--- config.mk ---
export PLATFORM = asap7
export DESIGN_NAME = ahb_arbiter
export DESIGN_NICKNAME = d
export VERILOG_FILES = /design/src/rtl/ahb_bus_pkg.sv /design/src/rtl/ahb_rr_picker.sv /design/src/rtl/ahb_arbiter.sv
export SDC_FILE = /design/constraint.sdc
export NUM_CORES = 1
export LEC_CHECK = 0
export BUFFER_PORTS_ARGS = -buffer_cell BUFx2_ASAP7_75t_R
export CAP_MARGIN = 10
export CORE_MARGIN = 1.5
export CORE_UTILIZATION = 45
export CORNER = WC
export CTS_BUF_LIST = BUFx4_ASAP7_75t_R BUFx8_ASAP7_75t_R BUFx16f_ASAP7_75t_R
export CTS_CLUSTER_SIZE = 14
export DETAILED_ROUTE_END_ITERATION = 7
export GPL_ROUTABILITY_DRIVEN = 0
export PLACE_DENSITY = 0.73
export RECOVER_POWER = 100
export SLEW_MARGIN = 20
export SYNTH_ARGS = -nofsm -noshare
export SYNTH_HDL_FRONTEND = slang
export SYNTH_HIERARCHICAL = 1
export SYNTH_MINIMUM_KEEP_SIZE = 0
export SYNTH_SLANG_ARGS = --single-unit
--- constraint.sdc ---
# times in ps, capacitances in fF
create_clock -name HCLK -period 370 [get_ports HCLK]
set_clock_uncertainty 5 [all_clocks]
set_input_delay 37 -clock HCLK [delete_from_list [all_inputs] [get_ports HCLK]]
set_output_delay 37 -clock HCLK [all_outputs]
set_load 1 [all_outputs]
--- src/rtl/ahb_bus_pkg.sv ---
// rtl/ahb_bus_pkg.sv - shared AHB transfer/burst types and arbiter state encoding
package ahb_bus_pkg;

  typedef enum logic [1:0] {
    HT_IDLE   = 2'd0,
    HT_BUSY   = 2'd1,
    HT_NONSEQ = 2'd2,
    HT_SEQ    = 2'd3
  } htrans_e;

  typedef enum logic [2:0] {
    HB_SINGLE = 3'd0,
    HB_INCR   = 3'd1,
    HB_WRAP4  = 3'd2,
    HB_INCR4  = 3'd3,
    HB_WRAP8  = 3'd4,
    HB_INCR8  = 3'd5,
    HB_WRAP16 = 3'd6,
    HB_INCR16 = 3'd7
  } hburst_e;

  typedef enum logic [1:0] {
    ARB_OPEN   = 2'd0,
    ARB_BURST  = 2'd1,
    ARB_LOCKED = 2'd2
  } arb_state_e;

  // Beats remaining after the NONSEQ beat; undefined-length bursts count as single.
  function automatic logic [4:0] burst_len(input hburst_e b);
    case (b)
      HB_WRAP4, HB_INCR4:   burst_len = 5'd3;
      HB_WRAP8, HB_INCR8:   burst_len = 5'd7;
      HB_WRAP16, HB_INCR16: burst_len = 5'd15;
      default:              burst_len = 5'd0;
    endcase
  endfunction

endpackage

--- src/rtl/ahb_rr_picker.sv ---
// rtl/ahb_rr_picker.sv - combinational rotating-priority request selector
module ahb_rr_picker #(
  parameter int N = 4,
  parameter int W = 2
) (
  input  logic [N-1:0] req,
  input  logic [W-1:0] last_idx,
  output logic [N-1:0] gnt,
  output logic [W-1:0] gnt_idx,
  output logic         found
);

  logic [W-1:0] cand;

  // Search upward from last_idx+1; last_idx itself is visited last so it has lowest priority.
  always_comb begin
    gnt     = '0;
    gnt_idx = '0;
    found   = 1'b0;
    cand    = '0;
    for (int i = 1; i <= N; i++) begin
      cand = W'((int'(last_idx) + i) % N);
      if (!found && req[cand]) begin
        found      = 1'b1;
        gnt_idx    = cand;
        gnt[cand]  = 1'b1;
      end
    end
  end

endmodule

--- src/rtl/ahb_arbiter.sv ---
// rtl/ahb_arbiter.sv - round-robin AHB arbiter with fixed-burst and locked-sequence hold
module ahb_arbiter
  import ahb_bus_pkg::*;
#(
  parameter int NUM_MASTERS    = 4,
  parameter int DEFAULT_MASTER = 0,
  parameter int MIDX_W         = $clog2(NUM_MASTERS)
) (
  input  logic                   HCLK,
  input  logic                   HRESETn,
  input  logic [NUM_MASTERS-1:0] HBUSREQ,
  input  logic [NUM_MASTERS-1:0] HLOCK,
  input  logic [1:0]             HTRANS,
  input  logic [2:0]             HBURST,
  input  logic                   HREADY,
  output logic [NUM_MASTERS-1:0] HGRANT,
  output logic [MIDX_W-1:0]      HMASTER,
  output logic                   HMASTLOCK
);

  localparam logic [NUM_MASTERS-1:0] DEF_GNT = NUM_MASTERS'(1) << DEFAULT_MASTER;
  localparam logic [MIDX_W-1:0]      DEF_IDX = MIDX_W'(DEFAULT_MASTER);

  arb_state_e             state_q, state_d, burst_state;
  logic [4:0]             cnt_q, cnt_d;
  logic [NUM_MASTERS-1:0] grant_q, grant_d;
  logic [MIDX_W-1:0]      gidx_q, gidx_d;
  logic [MIDX_W-1:0]      mast_q, mast_d;
  logic                   mlock_q, mlock_d;

  htrans_e                trans;
  hburst_e                burst;
  logic                   owner_req, owner_lock;
  logic                   last_beat, arb_pt;
  logic [NUM_MASTERS-1:0] pick_gnt;
  logic [MIDX_W-1:0]      pick_idx;
  logic                   pick_found;

  assign trans      = htrans_e'(HTRANS);
  assign burst      = hburst_e'(HBURST);
  assign owner_req  = HBUSREQ[gidx_q];
  assign owner_lock = HLOCK[gidx_q];

  // Final SEQ beat of a fixed burst: the counter is about to reach zero.
  assign last_beat = (state_q == ARB_BURST) && HREADY && (trans == HT_SEQ) && (cnt_q == 5'd1);

  // BUSY beats never qualify; a stalled bus never qualifies.
  assign arb_pt = HREADY && (state_q != ARB_LOCKED) &&
                  ((trans == HT_IDLE) ||
                   ((trans == HT_NONSEQ) && (burst == HB_SINGLE)) ||
                   last_beat ||
                   ((burst == HB_INCR) && !owner_req && (trans != HT_BUSY)));

  assign burst_state = (cnt_d != 5'd0) ? ARB_BURST : ARB_OPEN;

  ahb_rr_picker #(
    .N (NUM_MASTERS),
    .W (MIDX_W)
  ) u_picker (
    .req      (HBUSREQ),
    .last_idx (gidx_q),
    .gnt      (pick_gnt),
    .gnt_idx  (pick_idx),
    .found    (pick_found)
  );

  // Beat counter: load on accepted NONSEQ, count down on accepted SEQ, saturate at zero.
  always_comb begin
    cnt_d = cnt_q;
    if (HREADY && (trans == HT_NONSEQ)) begin
      cnt_d = burst_len(burst);
    end else if (HREADY && (trans == HT_SEQ) && (cnt_q != 5'd0)) begin
      cnt_d = cnt_q - 5'd1;
    end
  end

  // Arbitration FSM and grant selection; a locked owner keeps the bus at its arbitration point.
  always_comb begin
    state_d = state_q;
    grant_d = grant_q;
    gidx_d  = gidx_q;
    case (state_q)
      ARB_LOCKED: begin
        if (HREADY && !owner_lock) state_d = burst_state;
      end
      default: begin
        state_d = burst_state;
        if (arb_pt) begin
          if (owner_lock) begin
            state_d = ARB_LOCKED;
          end else if (pick_found) begin
            grant_d = pick_gnt;
            gidx_d  = pick_idx;
          end else begin
            grant_d = DEF_GNT;
            gidx_d  = DEF_IDX;
          end
        end
      end
    endcase
  end

  // Address-phase owner follows the grant one HREADY-qualified cycle later.
  always_comb begin
    mast_d  = mast_q;
    mlock_d = mlock_q;
    if (HREADY) begin
      mast_d  = gidx_q;
      mlock_d = owner_lock;
    end
  end

  // State registers with asynchronous reset to the default-master grant.
  always_ff @(posedge HCLK or negedge HRESETn) begin
    if (!HRESETn) begin
      state_q <= ARB_OPEN;
      cnt_q   <= 5'd0;
      grant_q <= DEF_GNT;
      gidx_q  <= DEF_IDX;
      mast_q  <= DEF_IDX;
      mlock_q <= 1'b0;
    end else begin
      state_q <= state_d;
      cnt_q   <= cnt_d;
      grant_q <= grant_d;
      gidx_q  <= gidx_d;
      mast_q  <= mast_d;
      mlock_q <= mlock_d;
    end
  end

  assign HGRANT    = grant_q;
  assign HMASTER   = mast_q;
  assign HMASTLOCK = mlock_q;

endmodule

==> results of run 1 <==
worst min-delay path by stage:
| stage | endpoint | slack (ps) | cells past startpoint |
|---|---|---|---|
| 2_1_floorplan | HGRANT[0]$_DFFE_PN1P_ | -11 | 0 |
| 3_3_place_gp | HGRANT[3]$_DFFE_PN0P_ | 52 | 1 |
| 3_5_place_dp | HGRANT[1]$_DFFE_PN0P_ | 53 | 1 |
| 4_1_cts | HGRANT[0]$_DFFE_PN1P_ | 5 | 4 |
| 5_1_grt | HGRANT[0]$_DFFE_PN1P_ | 6 | 4 |
| 6_report | HGRANT[0]$_DFFE_PN1P_ | 6 | 4 |
per-layer routing:
layer  share of wire [%]  track usage [%]  wire length, µm
M7                     0                0                0
M5                   5.2             2.79               21
M6                     0                0                0
M4                   9.0             1.51               36
M2                    39             12.2              156
M3                    46             11.2              186
placed cells by master (no fill, tap or decap), drive strengths merged, types with 3 or more instances in the layout:
| cell | n |
|---|---|
| AND2 | 9 |
| AND5 | 4 |
| AO21 | 9 |
| AO22 | 3 |
| AOI21 | 3 |
| AOI211 | 3 |
| BUF | 56 |
| DFFASRHQN | 16 |
| INV | 32 |
| NAND2 | 10 |
| NOR2 | 3 |
| OA21 | 7 |
| OA211 | 4 |
| OAI22 | 6 |
| OR3 | 5 |
| OR4 | 7 |
| TIEHI | 16 |
final cells by class:
| type | count | area, µm² |
|---|---|---|
| clock buffers | 4 | 0.481 |
| fillers | 215 | 15.2 |
| inverters | 31 | 1.52 |
| multi-input cells | 91 | 10.8 |
| flip-flops and latches | 16 | 6.07 |
| well taps | 46 | 1.34 |
| tie cells | 16 | 0.700 |
| repair buffers | 52 | 4.08 |
| repair inverters | 1 | 0.0583 |
flip-flops by register name, summed over array words and instances, names as in the netlist:
| name | count |
|---|---|
| gidx_q | 2 |
| state_q | 2 |
| cnt_q | 5 |
| HMASTER | 2 |
| HMASTLOCK | 1 |
| HGRANT | 4 |
kinds of logic (layout without fill, tap and decap cells):
kind of cell | count (synthesis) | after routing | synth area share (%)
other | 1 | 16 | 0.229
AO/OA/AOI/OAI | 48 | 48 | 33.3
flip-flops | 16 | 16 | 31.8
AND/OR/NAND/NOR | 43 | 43 | 21.9
buffers and inverters | 38 | 88 | 12.8
worst max-delay path: cells and delay by family, from the launching register on:
| kind | cells | cell delay, ps |
|---|---|---|
| AO/OA/AOI/OAI | 4 | 134 |
| buffers and inverters | 4 | 128 |
| flip-flops | 1 | 111 |
through the flow:
| step | instance area (µm²) | TNS, ps | total power, µW | utilization, % |
|---|---|---|---|---|
| floorplan | 19.9 | -174 | 177 | - |
| global placement | 23.6 | -244 | 210 | 58.7 |
| detailed placement | 23.6 | -302 | 212 | 58.7 |
| CTS | 25.0 | -232 | 254 | 62.2 |
| global route | 25.0 | -359 | 263 | 62.2 |
| finish | 25.0 | -270 | 253 | 62.2 |
power groups by stage:
stage               clock network, µW  logic, µW  registers [µW]
floorplan                           0        107            70.0
global placement                    0        140            70.1
detailed placement                  0        142            70.5
CTS                              31.5        153            69.5
global route                     32.6        160            70.3
finish                           31.3        153            69.4
what timing repair did:
| action | 4_1_cts | 5_1_grt |
|---|---|---|
| hold buffers | 4 | 0 |
| hold endpoints to repair | 16 | 0 |
| setup buffers | 6 | 1 |
| resized for setup | 5 | 0 |
| cloned | 1 | 0 |
| pin swaps | 6 | 1 |
| setup endpoints to repair | 9 | 8 |
==> insert_results.sql, run 1 <==
INSERT INTO impl_metrics (metric_group, metric, value, unit) VALUES
('run_status', 'run_status', 'finished, violations left', ''),
('run_status', 'failed_checks', 'setup timing', ''),
('route', 'detail_route.vias_per_cell', '6.11', ''),
('route', 'drt_iter0_drc', '35', ''),
('power', 'netSwitchingFraction', '37.3', '%'),
('worst_setup_path', 'critical_path_arrival', '446', 'ps'),
('worst_setup_path', 'required', '408', 'ps'),
('synth', 'synth.most_common_cell', 'INVx1_ASAP7_75t_R', ''),
('worst_setup_path', 'max_stage_delay', '111', 'ps'),
('synth', 'syn-cell-area', '19.1', 'µm²'),
('power', 'p_leak', '0.237', 'µW'),
('synth', 'async_reset_ff_share', '100', '%'),
('timing', 'timing.hold.ws', '6.06', 'ps'),
('synth', 'seq_area_frac_synth', '31.8', '%'),
('power', 'p_switching', '94.5', 'µW'),
('synth', 'synth.top_cells.by_count', 'INVx1_ASAP7_75t_R, DFFASRHQNx1_ASAP7_75t_R, AO21x1_ASAP7_75t_R, NAND2x1_ASAP7_75t_R, AND2x2_ASAP7_75t_R', ''),
('floorplan', 'vertical_die_dimension', '9.51', 'µm'),
('timing', 'setup_viol', '8', ''),
('floorplan', 'core-area', '40.2', 'µm²'),
('synth', 'synthDistinctLibCells', '38', ''),
('worst_setup_path', 'crit_fanout', '5', ''),
('clocking', 'cts-buffers-inserted', '3', ''),
('floorplan', 'die-width', '9.51', 'µm'),
('floorplan', 'io-pin-count', '23', ''),
('timing', 'fin_ws', '-38.3', 'ps'),
('timing', 'worst-slew-pin-transition', '100', 'ps'),
('worst_setup_path', 'timing.critical_path.to', 'HGRANT[2]$_DFFE_PN0P_', ''),
('worst_setup_path', 'timing.critical_path.cells', 'BUFx3, INVx3, BUFx6f, AO211x2, AO31x2, AOI211x1, BUFx3, OAI22x1', ''),
('worst_setup_path', 'setup.worst_path.class', 'register to register', ''),
('route', 'route.final.wire_length', '402', 'µm'),
('timing', 'fin_crit_sh', '110', '%'),
('timing', 'achievable-frequency', '2.45', 'GHz'),
('place', 'hpwlAfterDp', '314', 'µm'),
('timing', 'final_hold_viol_count', '0', ''),
('global_route', 'grt_start_max_net_pins', '16', ''),
('worst_setup_path', 'worst-r2r-cell-count', '8', ''),
('global_route', 'first_pass_grt_wire_length', '673', 'µm'),
('place', 'dp_worst_setup_slack', '-50.6', 'ps'),
('worst_setup_path', 'cpMaxStageDelayCell', 'DFFASRHQNx1_ASAP7_75t_R', ''),
('floorplan', 'rows', '23', ''),
('route', 'detail_route_antenna_nets', '0', ''),
('global_route', 'grt_util_all_layers', '5.66', '%'),
('route', 'drt_drc_violations_left', '0', ''),
('worst_setup_path', 'timing.critical_path.from', 'gidx_q[0]$_DFFE_PN0P_', ''),
('worst_setup_path', 'critPathCaptureType', 'register', ''),
('clocking', 'path_clk_slew', '29', 'ps'),
('power', 'combPwrFrac', '60.3', '%'),
('synth', 'syn_inst', '146', ''),
('synth', 'synth-main-ff-cell', 'DFFASRHQNx1_ASAP7_75t_R', ''),
('power', 'power.ir.vdd_worst', '3.03', 'mV'),
('floorplan', 'die_area', '90.5', 'µm²'),
('clocking', 'clockRootBuffer', 'BUFx4_ASAP7_75t_R', ''),
('synth', 'yosys.area.top_type', 'DFFASRHQNx1_ASAP7_75t_R', ''),
('worst_setup_path', 'timing.critical_path.from_type', 'register', ''),
('timing', 'grt_setup_unrepaired', 'true', ''),
('synth', 'synthesis.area_per_instance', '0.131', 'µm²'),
('place', 'numPortBuffers', '22', ''),
('worst_setup_path', 'rr_endpoint', 'HGRANT[2]$_DFFE_PN0P_', ''),
('clocking', 'htreeDepth', '1', ''),
('power', 'power_per_cell_area', '10100', 'nW/µm²'),
('route', 'detailed_routing_iteration_count_for_the_pre_antenna_repair_pass', '3', ''),
('final_layout', 'nets', '228', ''),
('worst_setup_path', 'cpMostUsedCell', 'BUFx3_ASAP7_75t_R', ''),
('power', 'p_seq_share', '27.4', '%'),
('worst_setup_path', 'worst_r2r_startpoint', 'gidx_q[0]$_DFFE_PN0P_', ''),
('worst_setup_path', 'r2r_slack', '-38', 'ps'),
('timing', 'finalWorstPathRequiredPeriod', '408', 'ps'),
('power', 'internal-power', '159', 'µW'),
('synth', 'synth_top_area_share', '31.8', '%'),
('clocking', 'cts_sinks', '16', ''),
('floorplan', 'initial_utilization', '47.5', '%');
(Power assumes the default switching activity.)
==> inputs of run 2 (changes only) <==
Settings changed: ABC_AREA set to 1, PLACE_DENSITY 0.73 to 0.71.
==> run 2 against run 1 <==
The flow still finishes with violations (setup timing). Combinational power increased by 130%. Register-to-register slack got worse by 58 ps. Clock power about the same. Synthesized cell count rose by 42%. Critical endpoint is now HGRANT[1]$_DFFE_PN0P_. Largest cell class unchanged. Highest routed layer unchanged.
==> insert_results.sql, run 2 <==
INSERT INTO impl_metrics (metric_group, metric, value, unit) VALUES
('floorplan', 'io-pin-count', '23', ''),
('timing', 'fin_ws', '-96.4', 'ps'),
('synth', 'synth.top_cells.by_count', 'OAI21x1_ASAP7_75t_R, INVx1_ASAP7_75t_R, NAND2x1_ASAP7_75t_R', ''),
('global_route', 'm4_capacity_usage_during_global_routing', '1.06', '%'),
('route', 'detailed_routing_iteration_count_for_the_pre_antenna_repair_pass', '3', ''),
('final_layout', 'fin_util', '62.5', '%'),
('worst_setup_path', 'critical_path_arrival', '526', 'ps'),
('clocking', 'clockRootBuffer', 'BUFx4_ASAP7_75t_R', ''),
('floorplan', 'core-area', '54.3', 'µm²'),
('worst_setup_path', 'timing.critical_path.from', 'gidx_q[0]$_DFFE_PN0P_', ''),
('clocking', 'path_clk_slew', '30', 'ps'),
('timing', 'timing.hold.ws', '6.86', 'ps'),
('route', 'drt_iter0_drc', '43', ''),
('place', 'placed_cell_area', '31.9', 'µm²'),
('synth', 'syn-cell-area', '25.2', 'µm²'),
('worst_setup_path', 'timing.critical_path.from_type', 'register', ''),
('run_status', 'run_status', 'finished, violations left', ''),
('power', 'power.ir.vdd_worst', '2.81', 'mV'),
('power', 'power_per_cell_area', '13400', 'nW/µm²'),
('route', 'detail_route.vias_per_cell', '5.60', ''),
('clocking', 'cts_sinks', '16', ''),
('floorplan', 'die-width', '10.5', 'µm'),
('worst_setup_path', 'crit_fanout', '5', ''),
('timing', 'worst-slew-pin-transition', '105', 'ps'),
('worst_setup_path', 'worst-r2r-cell-count', '14', ''),
('final_layout', 'most-common-layout-cells', 'BUFx2_ASAP7_75t_R, OAI21x1_ASAP7_75t_R, INVx1_ASAP7_75t_R, NOR2x1_ASAP7_75t_R, NAND2x1_ASAP7_75t_R', ''),
('final_layout', 'layout-drive-gt1-share', '43.6', '%'),
('floorplan', 'rows', '27', ''),
('global_route', 'busiest_layer', 'M2', ''),
('worst_setup_path', 'timing.critical_path.to', 'HGRANT[1]$_DFFE_PN0P_', ''),
('timing', 'final_hold_viol_count', '0', ''),
('final_layout', 'area_delta_synth_final', '34.6', '%'),
('route', 'route.final.wire_length', '498', 'µm'),
('global_route', 'groute.layer.m2.usage', '13.9', '%'),
('worst_setup_path', 'setup.worst_path.class', 'register to register', ''),
('floorplan', 'die_area', '110', 'µm²'),
('floorplan', 'initial_utilization', '46.4', '%'),
('synth', 'synth-main-ff-cell', 'DFFASRHQNx1_ASAP7_75t_R', ''),
('clocking', 'clock_tree.buffer_depth', '2', ''),
('route', 'drt_drc_violations_left', '0', ''),
('synth', 'flops_latches_synth', '16', ''),
('worst_setup_path', 'required', '430', 'ps'),
('synth', 'synthDistinctLibCells', '30', ''),
('clocking', 'tritoncts', 'done', ''),
('final_layout', 'final_cell_area', '33.9', 'µm²'),
('final_layout', 'regMostFlops', 'cnt_q', ''),
('timing', 'achievable-frequency', '2.14', 'GHz'),
('timing', 'grt_setup_unrepaired', 'true', ''),
('global_route', 'grt_util_all_layers', '5.71', '%'),
('timing', 'fin_crit_sh', '126', '%'),
('synth', 'synth.most_common_cell', 'OAI21x1_ASAP7_75t_R', ''),
('place', 'numPortBuffers', '22', ''),
('synth', 'synth_top_area_share', '24.0', '%'),
('route', 'detail_route_antenna_nets', '0', ''),
('synth', 'seq_area_frac_synth', '24.0', '%'),
('final_layout', 'nets', '315', ''),
('power', 'p_leak', '0.348', 'µW'),
('synth', 'async_reset_ff_share', '100', '%'),
('timing', 'timing.final.max_slew_violations', '0', ''),
('timing', 'setup_viol', '9', ''),
('final_layout', 'layout_commonest_cell', 'BUFx2_ASAP7_75t_R', ''),
('place', 'hpwlAfterDp', '412', 'µm'),
('global_route', 'first_pass_grt_wire_length', '830', 'µm'),
('synth', 'yosys.area.top_type', 'DFFASRHQNx1_ASAP7_75t_R', ''),
('global_route', 'grtUsagem3', '11.2', '%'),
('hold_path', 'worstHoldPathType', 'input pin to asynchronous set/reset pin', ''),
('run', 'maxCapViolations', '0', ''),
('timing', 'finalWorstPathRequiredPeriod', '466', 'ps'),
('synth', 'synthesis.area_per_instance', '0.122', 'µm²'),
('final_layout', 'antenna_cells_inserted', '0', ''),
('synth', 'ys_top_cells_by_area', 'DFFASRHQNx1_ASAP7_75t_R, OAI21x1_ASAP7_75t_R, NAND2x1_ASAP7_75t_R', ''),
('synth', 'syn_inst', '207', ''),
('timing', 'max_slew_margin', '67.1', '%'),
('global_route', 'globalRouteOverflowTotal', '0', ''),
('worst_setup_path', 'r2r_slack', '-96', 'ps'),
('clocking', 'htreeDepth', '1', ''),
('route', 'detailroute.via_count', '1970', ''),
('route', 'drt-wirelength-per-cell', '1.41', 'µm'),
('global_route', 'grt_start_max_net_pins', '16', ''),
('final_layout', 'largest_register_ffs', '5', ''),
('worst_setup_path', 'rr_endpoint', 'HGRANT[1]$_DFFE_PN0P_', ''),
('clocking', 'cts-buffers-inserted', '3', ''),
('run_status', 'failed_checks', 'setup timing', ''),
('global_route', 'first_global_vias', '1839', ''),
('worst_setup_path', 'critPathCaptureType', 'register', ''),
('floorplan', 'vertical_die_dimension', '10.5', 'µm'),
('worst_setup_path', 'worst_r2r_startpoint', 'gidx_q[0]$_DFFE_PN0P_', ''),
('clocking', 'clock_latency', '72', 'ps'),
('synth', 'ys.warnings.count', '33', '');
==> run 2: stage by stage <==
stage | TNS, ps | worst slack, ps | instances | power [µW]
3_3_place_gp | -575 | -92.0 | 339 | 390
2_1_floorplan | -987 | -191 | 222 | 316
6_report | -588 | -96.4 | 352 | 454
4_1_cts | -589 | -95.7 | 348 | 437
5_1_grt | -735 | -114 | 352 | 473
3_5_place_dp | -628 | -101 | 339 | 393
==> run 2: what timing repair did <==
action / CTS / global route
endpoints found under the setup margin: 9 / 9
endpoints found under the hold margin: 16 / 0
pin swaps: 9 / 13
setup buffers: 1 / 4
gates resized for setup: 9 / 11
hold buffers: 4 / 0
==> run 2: kinds of logic (layout without fill, tap and decap cells) <==
kind of cell,Yosys count,in the layout,synth area share (%)
flops,16,16,24.0
buf+inv,39,115,10.6
compound gates,56,56,25.5
other cells,1,16,0.173
simple gates,91,91,37.1
xor+xnor,4,4,2.60
==> run 2: worst min path at each step <==
stage	start	to	slack, ps	cells past startpoint
floorplan	HRESETn	HGRANT[0]$_DFFE_PN1P_	-11	0
global placement	HRESETn	cnt_q[2]$_DFF_PN0_	53	1
detailed placement	HRESETn	cnt_q[3]$_DFF_PN0_	55	1
CTS	HRESETn	HGRANT[0]$_DFFE_PN1P_	6	4
global route	HRESETn	HGRANT[0]$_DFFE_PN1P_	8	4
finish	HRESETn	HGRANT[0]$_DFFE_PN1P_	7	4
==> run 2: area by class of cell <==
| cell class | count | area, µm² |
|---|---|---|
| fill | 307 | 20.4 |
| multi-input combinational | 151 | 17.2 |
| timing repair buffer | 78 | 6.33 |
| sequential | 16 | 6.07 |
| inverter | 33 | 1.62 |
| tap | 54 | 1.57 |
| tie | 16 | 0.700 |
| clock buffer | 4 | 0.481 |
==> run 2: power by group <==
group	switching (µW)	internal, µW	total, µW
registers	9.30	57.5	66.8
clock network	12.7	18.5	31.2
logic	199	157	356
==> run 2: layer usage <==
metal  share of wire [%]  wire (µm)  up-vias
M1                     -          -      815
M2                    42        209     1070
M3                    49        245       73
M4                   6.0         30       12
M5                   2.4         12        0
M6                     0          0        0
M7                     0          0        -
==> run 2: worst max-delay path, stage by stage (launching register included) <==
cell	delay, ps
DFFASRHQNx1_ASAP7_75t_R	106
INVx3_ASAP7_75t_R	32
BUFx6f_ASAP7_75t_R	38
INVx6_ASAP7_75t_R	15
BUFx6f_ASAP7_75t_R	27
NAND2x2_ASAP7_75t_R	15
NAND2x1_ASAP7_75t_R	16
NOR2x1_ASAP7_75t_R	26
NOR2x2_ASAP7_75t_R	35
NAND3x2_ASAP7_75t_R	37
NOR2x1_ASAP7_75t_R	26
NOR2x1_ASAP7_75t_R	27
NAND2x2_ASAP7_75t_R	16
NAND2x1_ASAP7_75t_R	19
OAI21x1_ASAP7_75t_R	16
==> inputs of run 3 (changes only) <==
Settings changed: PLACE_DENSITY 0.71 to 0.75.
==> run 3 against run 2 <==
Largest cell class unchanged. Via count shrank 2.1%. Hold slack got worse by 0.44 ps. Clock power is essentially flat. Critical path depth fell by 3. Critical path type unchanged. Largest power group unchanged. Utilization increased by 0.11 points. Sequential share of layout area about the same. Final cell count fell by 0.28%. The run still ends with setup timing unresolved. Die area did not move.
==> insert_results.sql, run 3 (synthesis results as in run 2) <==
INSERT INTO impl_metrics (metric_group, metric, value, unit) VALUES
('timing', 'grt_setup_unrepaired', 'true', ''),
('power', 'internal-power', '235', 'µW'),
('final_layout', 'most-common-layout-cells', 'BUFx2_ASAP7_75t_R, OAI21x1_ASAP7_75t_R, INVx1_ASAP7_75t_R, NOR2x1_ASAP7_75t_R, NAND2x1_ASAP7_75t_R', ''),
('worst_setup_path', 'critical-path-top-delay-family', 'buffers and inverters', ''),
('clocking', 'path_clk_slew', '29', 'ps'),
('route', 'drt_drc_violations_left', '0', ''),
('worst_setup_path', 'crit_fanout', '6', ''),
('global_route', 'grt_start_max_net_pins', '16', ''),
('floorplan', 'rows', '27', ''),
('power', 'pwr-share-clk', '6.8', '%'),
('hold_path', 'worstHoldPathType', 'input pin to asynchronous set/reset pin', ''),
('timing', 'finalSetupTns', '-674', 'ps'),
('worst_setup_path', 'required', '409', 'ps'),
('global_route', 'first_global_vias', '1925', ''),
('run_status', 'run_status', 'finished, violations left', ''),
('power', 'power.total', '455', 'µW'),
('worst_setup_path', 'setup.worst_path.class', 'register to register', ''),
('final_layout', 'layout_commonest_cell', 'BUFx2_ASAP7_75t_R', ''),
('worst_setup_path', 'cpMaxStageDelayCell', 'DFFASRHQNx1_ASAP7_75t_R', ''),
('worst_setup_path', 'critPathCaptureType', 'register', ''),
('worst_setup_path', 'timing.critical_path.cells', 'INVx3, BUFx6f, NAND2x2, AOI21x1, NOR2x2, INVx3, NOR3x2, BUFx3, NAND2x2, NAND2x1, OAI21x1', ''),
('route', 'wl_m4', '32', 'µm'),
('floorplan', 'io-pin-count', '23', ''),
('final_layout', 'layout-drive-gt1-share', '43.8', '%'),
('worst_setup_path', 'crit_buf_inv', '4', ''),
('timing', 'setup_viol', '9', ''),
('route', 'm3_length', '236', 'µm'),
('final_layout', 'area_delta_synth_final', '34.8', '%'),
('run_status', 'failed_checks', 'setup timing', ''),
('worst_setup_path', 'rr_endpoint', 'gidx_q[1]$_DFFE_PN0P_', ''),
('clocking', 'cts_sinks', '16', ''),
('clocking', 'clockRootBuffer', 'BUFx4_ASAP7_75t_R', ''),
('global_route', 'first_pass_grt_wire_length', '840', 'µm'),
('floorplan', 'initial_utilization', '46.4', '%'),
('global_route', 'grt_util_all_layers', '5.68', '%'),
('timing', 'worst-slew-pin-transition', '105', 'ps'),
('worst_setup_path', 'max_stage_delay', '108', 'ps'),
('final_layout', 'antenna_cells_inserted', '0', ''),
('route', 'detailed_routing_iteration_count_for_the_pre_antenna_repair_pass', '2', ''),
('place', 'placed_cells_incl_taps', '336', ''),
('route', 'detail_route_antenna_nets', '0', ''),
('worst_setup_path', 'critical_path_arrival', '502', 'ps'),
('clocking', 'tritoncts', 'done', ''),
('place', 'hpwlAfterDp', '399', 'µm'),
('final_layout', 'layoutNonFillerInstCount', '351', ''),
('timing', 'timing.final.max_slew_violations', '0', ''),
('timing', 'fin_ws', '-92.5', 'ps'),
('route', 'drt_iter0_drc', '40', ''),
('worst_setup_path', 'worst_r2r_startpoint', 'gidx_q[0]$_DFFE_PN0P_', ''),
('power', 'power.ir.vdd_worst', '2.96', 'mV'),
('clocking', 'htreeDepth', '1', ''),
('timing', 'final_hold_viol_count', '0', ''),
('timing', 'fin_crit_sh', '125', '%'),
('final_layout', 'fin_util', '62.6', '%'),
('power', 'netSwitchingFraction', '48.2', '%'),
('floorplan', 'vertical_die_dimension', '10.5', 'µm'),
('final_layout', 'nets', '314', ''),
('power', 'p_leak', '0.350', 'µW'),
('route', 'detailroute.via_count', '1928', ''),
('route', 'm2Wirelength', '202', 'µm'),
('final_layout', 'regMostFlops', 'cnt_q', ''),
('power', 'p_switching', '220', 'µW'),
('power', 'combPwrFrac', '78.5', '%'),
('global_route', 'globalRouteOverflowTotal', '0', ''),
('floorplan', 'core-area', '54.3', 'µm²'),
('final_layout', 'largest_register_ffs', '5', ''),
('clocking', 'cts-buffers-inserted', '3', ''),
('floorplan', 'die_area', '110', 'µm²'),
('timing', 'max_slew_margin', '67.3', '%'),
('floorplan', 'die-width', '10.5', 'µm'),
('timing', 'achievable-frequency', '2.16', 'GHz'),
('power', 'power_per_cell_area', '13400', 'nW/µm²'),
('route', 'detail_route.vias_per_cell', '5.49', ''),
('run', 'maxCapViolations', '0', ''),
('route', 'drt-wirelength-per-cell', '1.38', 'µm'),
('worst_setup_path', 'r2r_slack', '-93', 'ps'),
('power', 'p_seq_share', '14.7', '%'),
('clocking', 'clock_latency', '71', 'ps'),
('timing', 'timing.hold.ws', '6.42', 'ps'),
('worst_setup_path', 'timing.critical_path.from_type', 'register', ''),
('timing', 'finalWorstPathRequiredPeriod', '463', 'ps'),
('worst_setup_path', 'worst-r2r-cell-count', '11', ''),
('clocking', 'clock_tree.buffer_depth', '2', ''),
('route', 'route.final.wire_length', '484', 'µm'),
('place', 'numPortBuffers', '22', '');
[run 3: cell count changes in the layout (fill, tap and decap cells not counted), sizes merged]
cell / change
BUF: -1
[run 3: worst max-delay path by stage]
stage                               start                    end  cells past startpoint
finish              gidx_q[0]$_DFFE_PN0P_  gidx_q[1]$_DFFE_PN0P_                     11
global route        gidx_q[0]$_DFFE_PN0P_  HGRANT[1]$_DFFE_PN0P_                     13
CTS                 gidx_q[0]$_DFFE_PN0P_  gidx_q[1]$_DFFE_PN0P_                     11
detailed placement  gidx_q[0]$_DFFE_PN0P_  HGRANT[0]$_DFFE_PN1P_                     12
global placement    gidx_q[0]$_DFFE_PN0P_  gidx_q[1]$_DFFE_PN0P_                     11
floorplan           gidx_q[0]$_DFFE_PN0P_  HGRANT[0]$_DFFE_PN1P_                     13
[run 3: power groups by stage]
stage                     logic [µW]  registers, µW  clock network [µW]
after floorplan                  247           68.7                   0
after global placement           316           67.6                   0
after detailed placement         319           67.9                   0
after CTS                        354           67.0                31.2
after global routing             375           67.7                32.9
final                            357           66.9                31.1
[run 3: what timing repair did]
item / in CTS / in global routing
endpoints found under the hold margin: 16 / 0
gates resized for setup: 25 / 2
setup buffers: 5 / 2
setup endpoints to repair: 9 / 9
pin swaps: 17 / 11
hold buffers: 4 / 0
[run 3: metrics by stage]
stage               instance area (µm²)  worst slack (ps)
finish                             34.0             -92.5
CTS                                33.7             -86.7
global route                       34.0              -110
floorplan                          25.9              -191
detailed placement                 31.5              -101
global placement                   31.5             -96.9
[run 3: worst min-delay path, delay by kind of cell]
kind	cells	cell delay (ps)
buffers and inverters	4	92
[run 3: layout make-up]
| type | count | area (µm²) |
|---|---|---|
| clock buffers | 4 | 0.481 |
| fillers | 286 | 20.3 |
| inverters | 33 | 1.62 |
| multi-input cells | 151 | 17.4 |
| flip-flops and latches | 16 | 6.07 |
| well taps | 54 | 1.57 |
| tie cells | 16 | 0.700 |
| repair buffers | 77 | 6.18 |
[run 3: routing by layer]
layer	part of all wire (%)	track usage [%]	up-vias
M5	2.7	1.36	0
M4	6.6	1.35	10
M7	0	0	-
M2	42	14.0	1031
M3	49	10.8	73
M1	-	-	814
M6	0	0	0
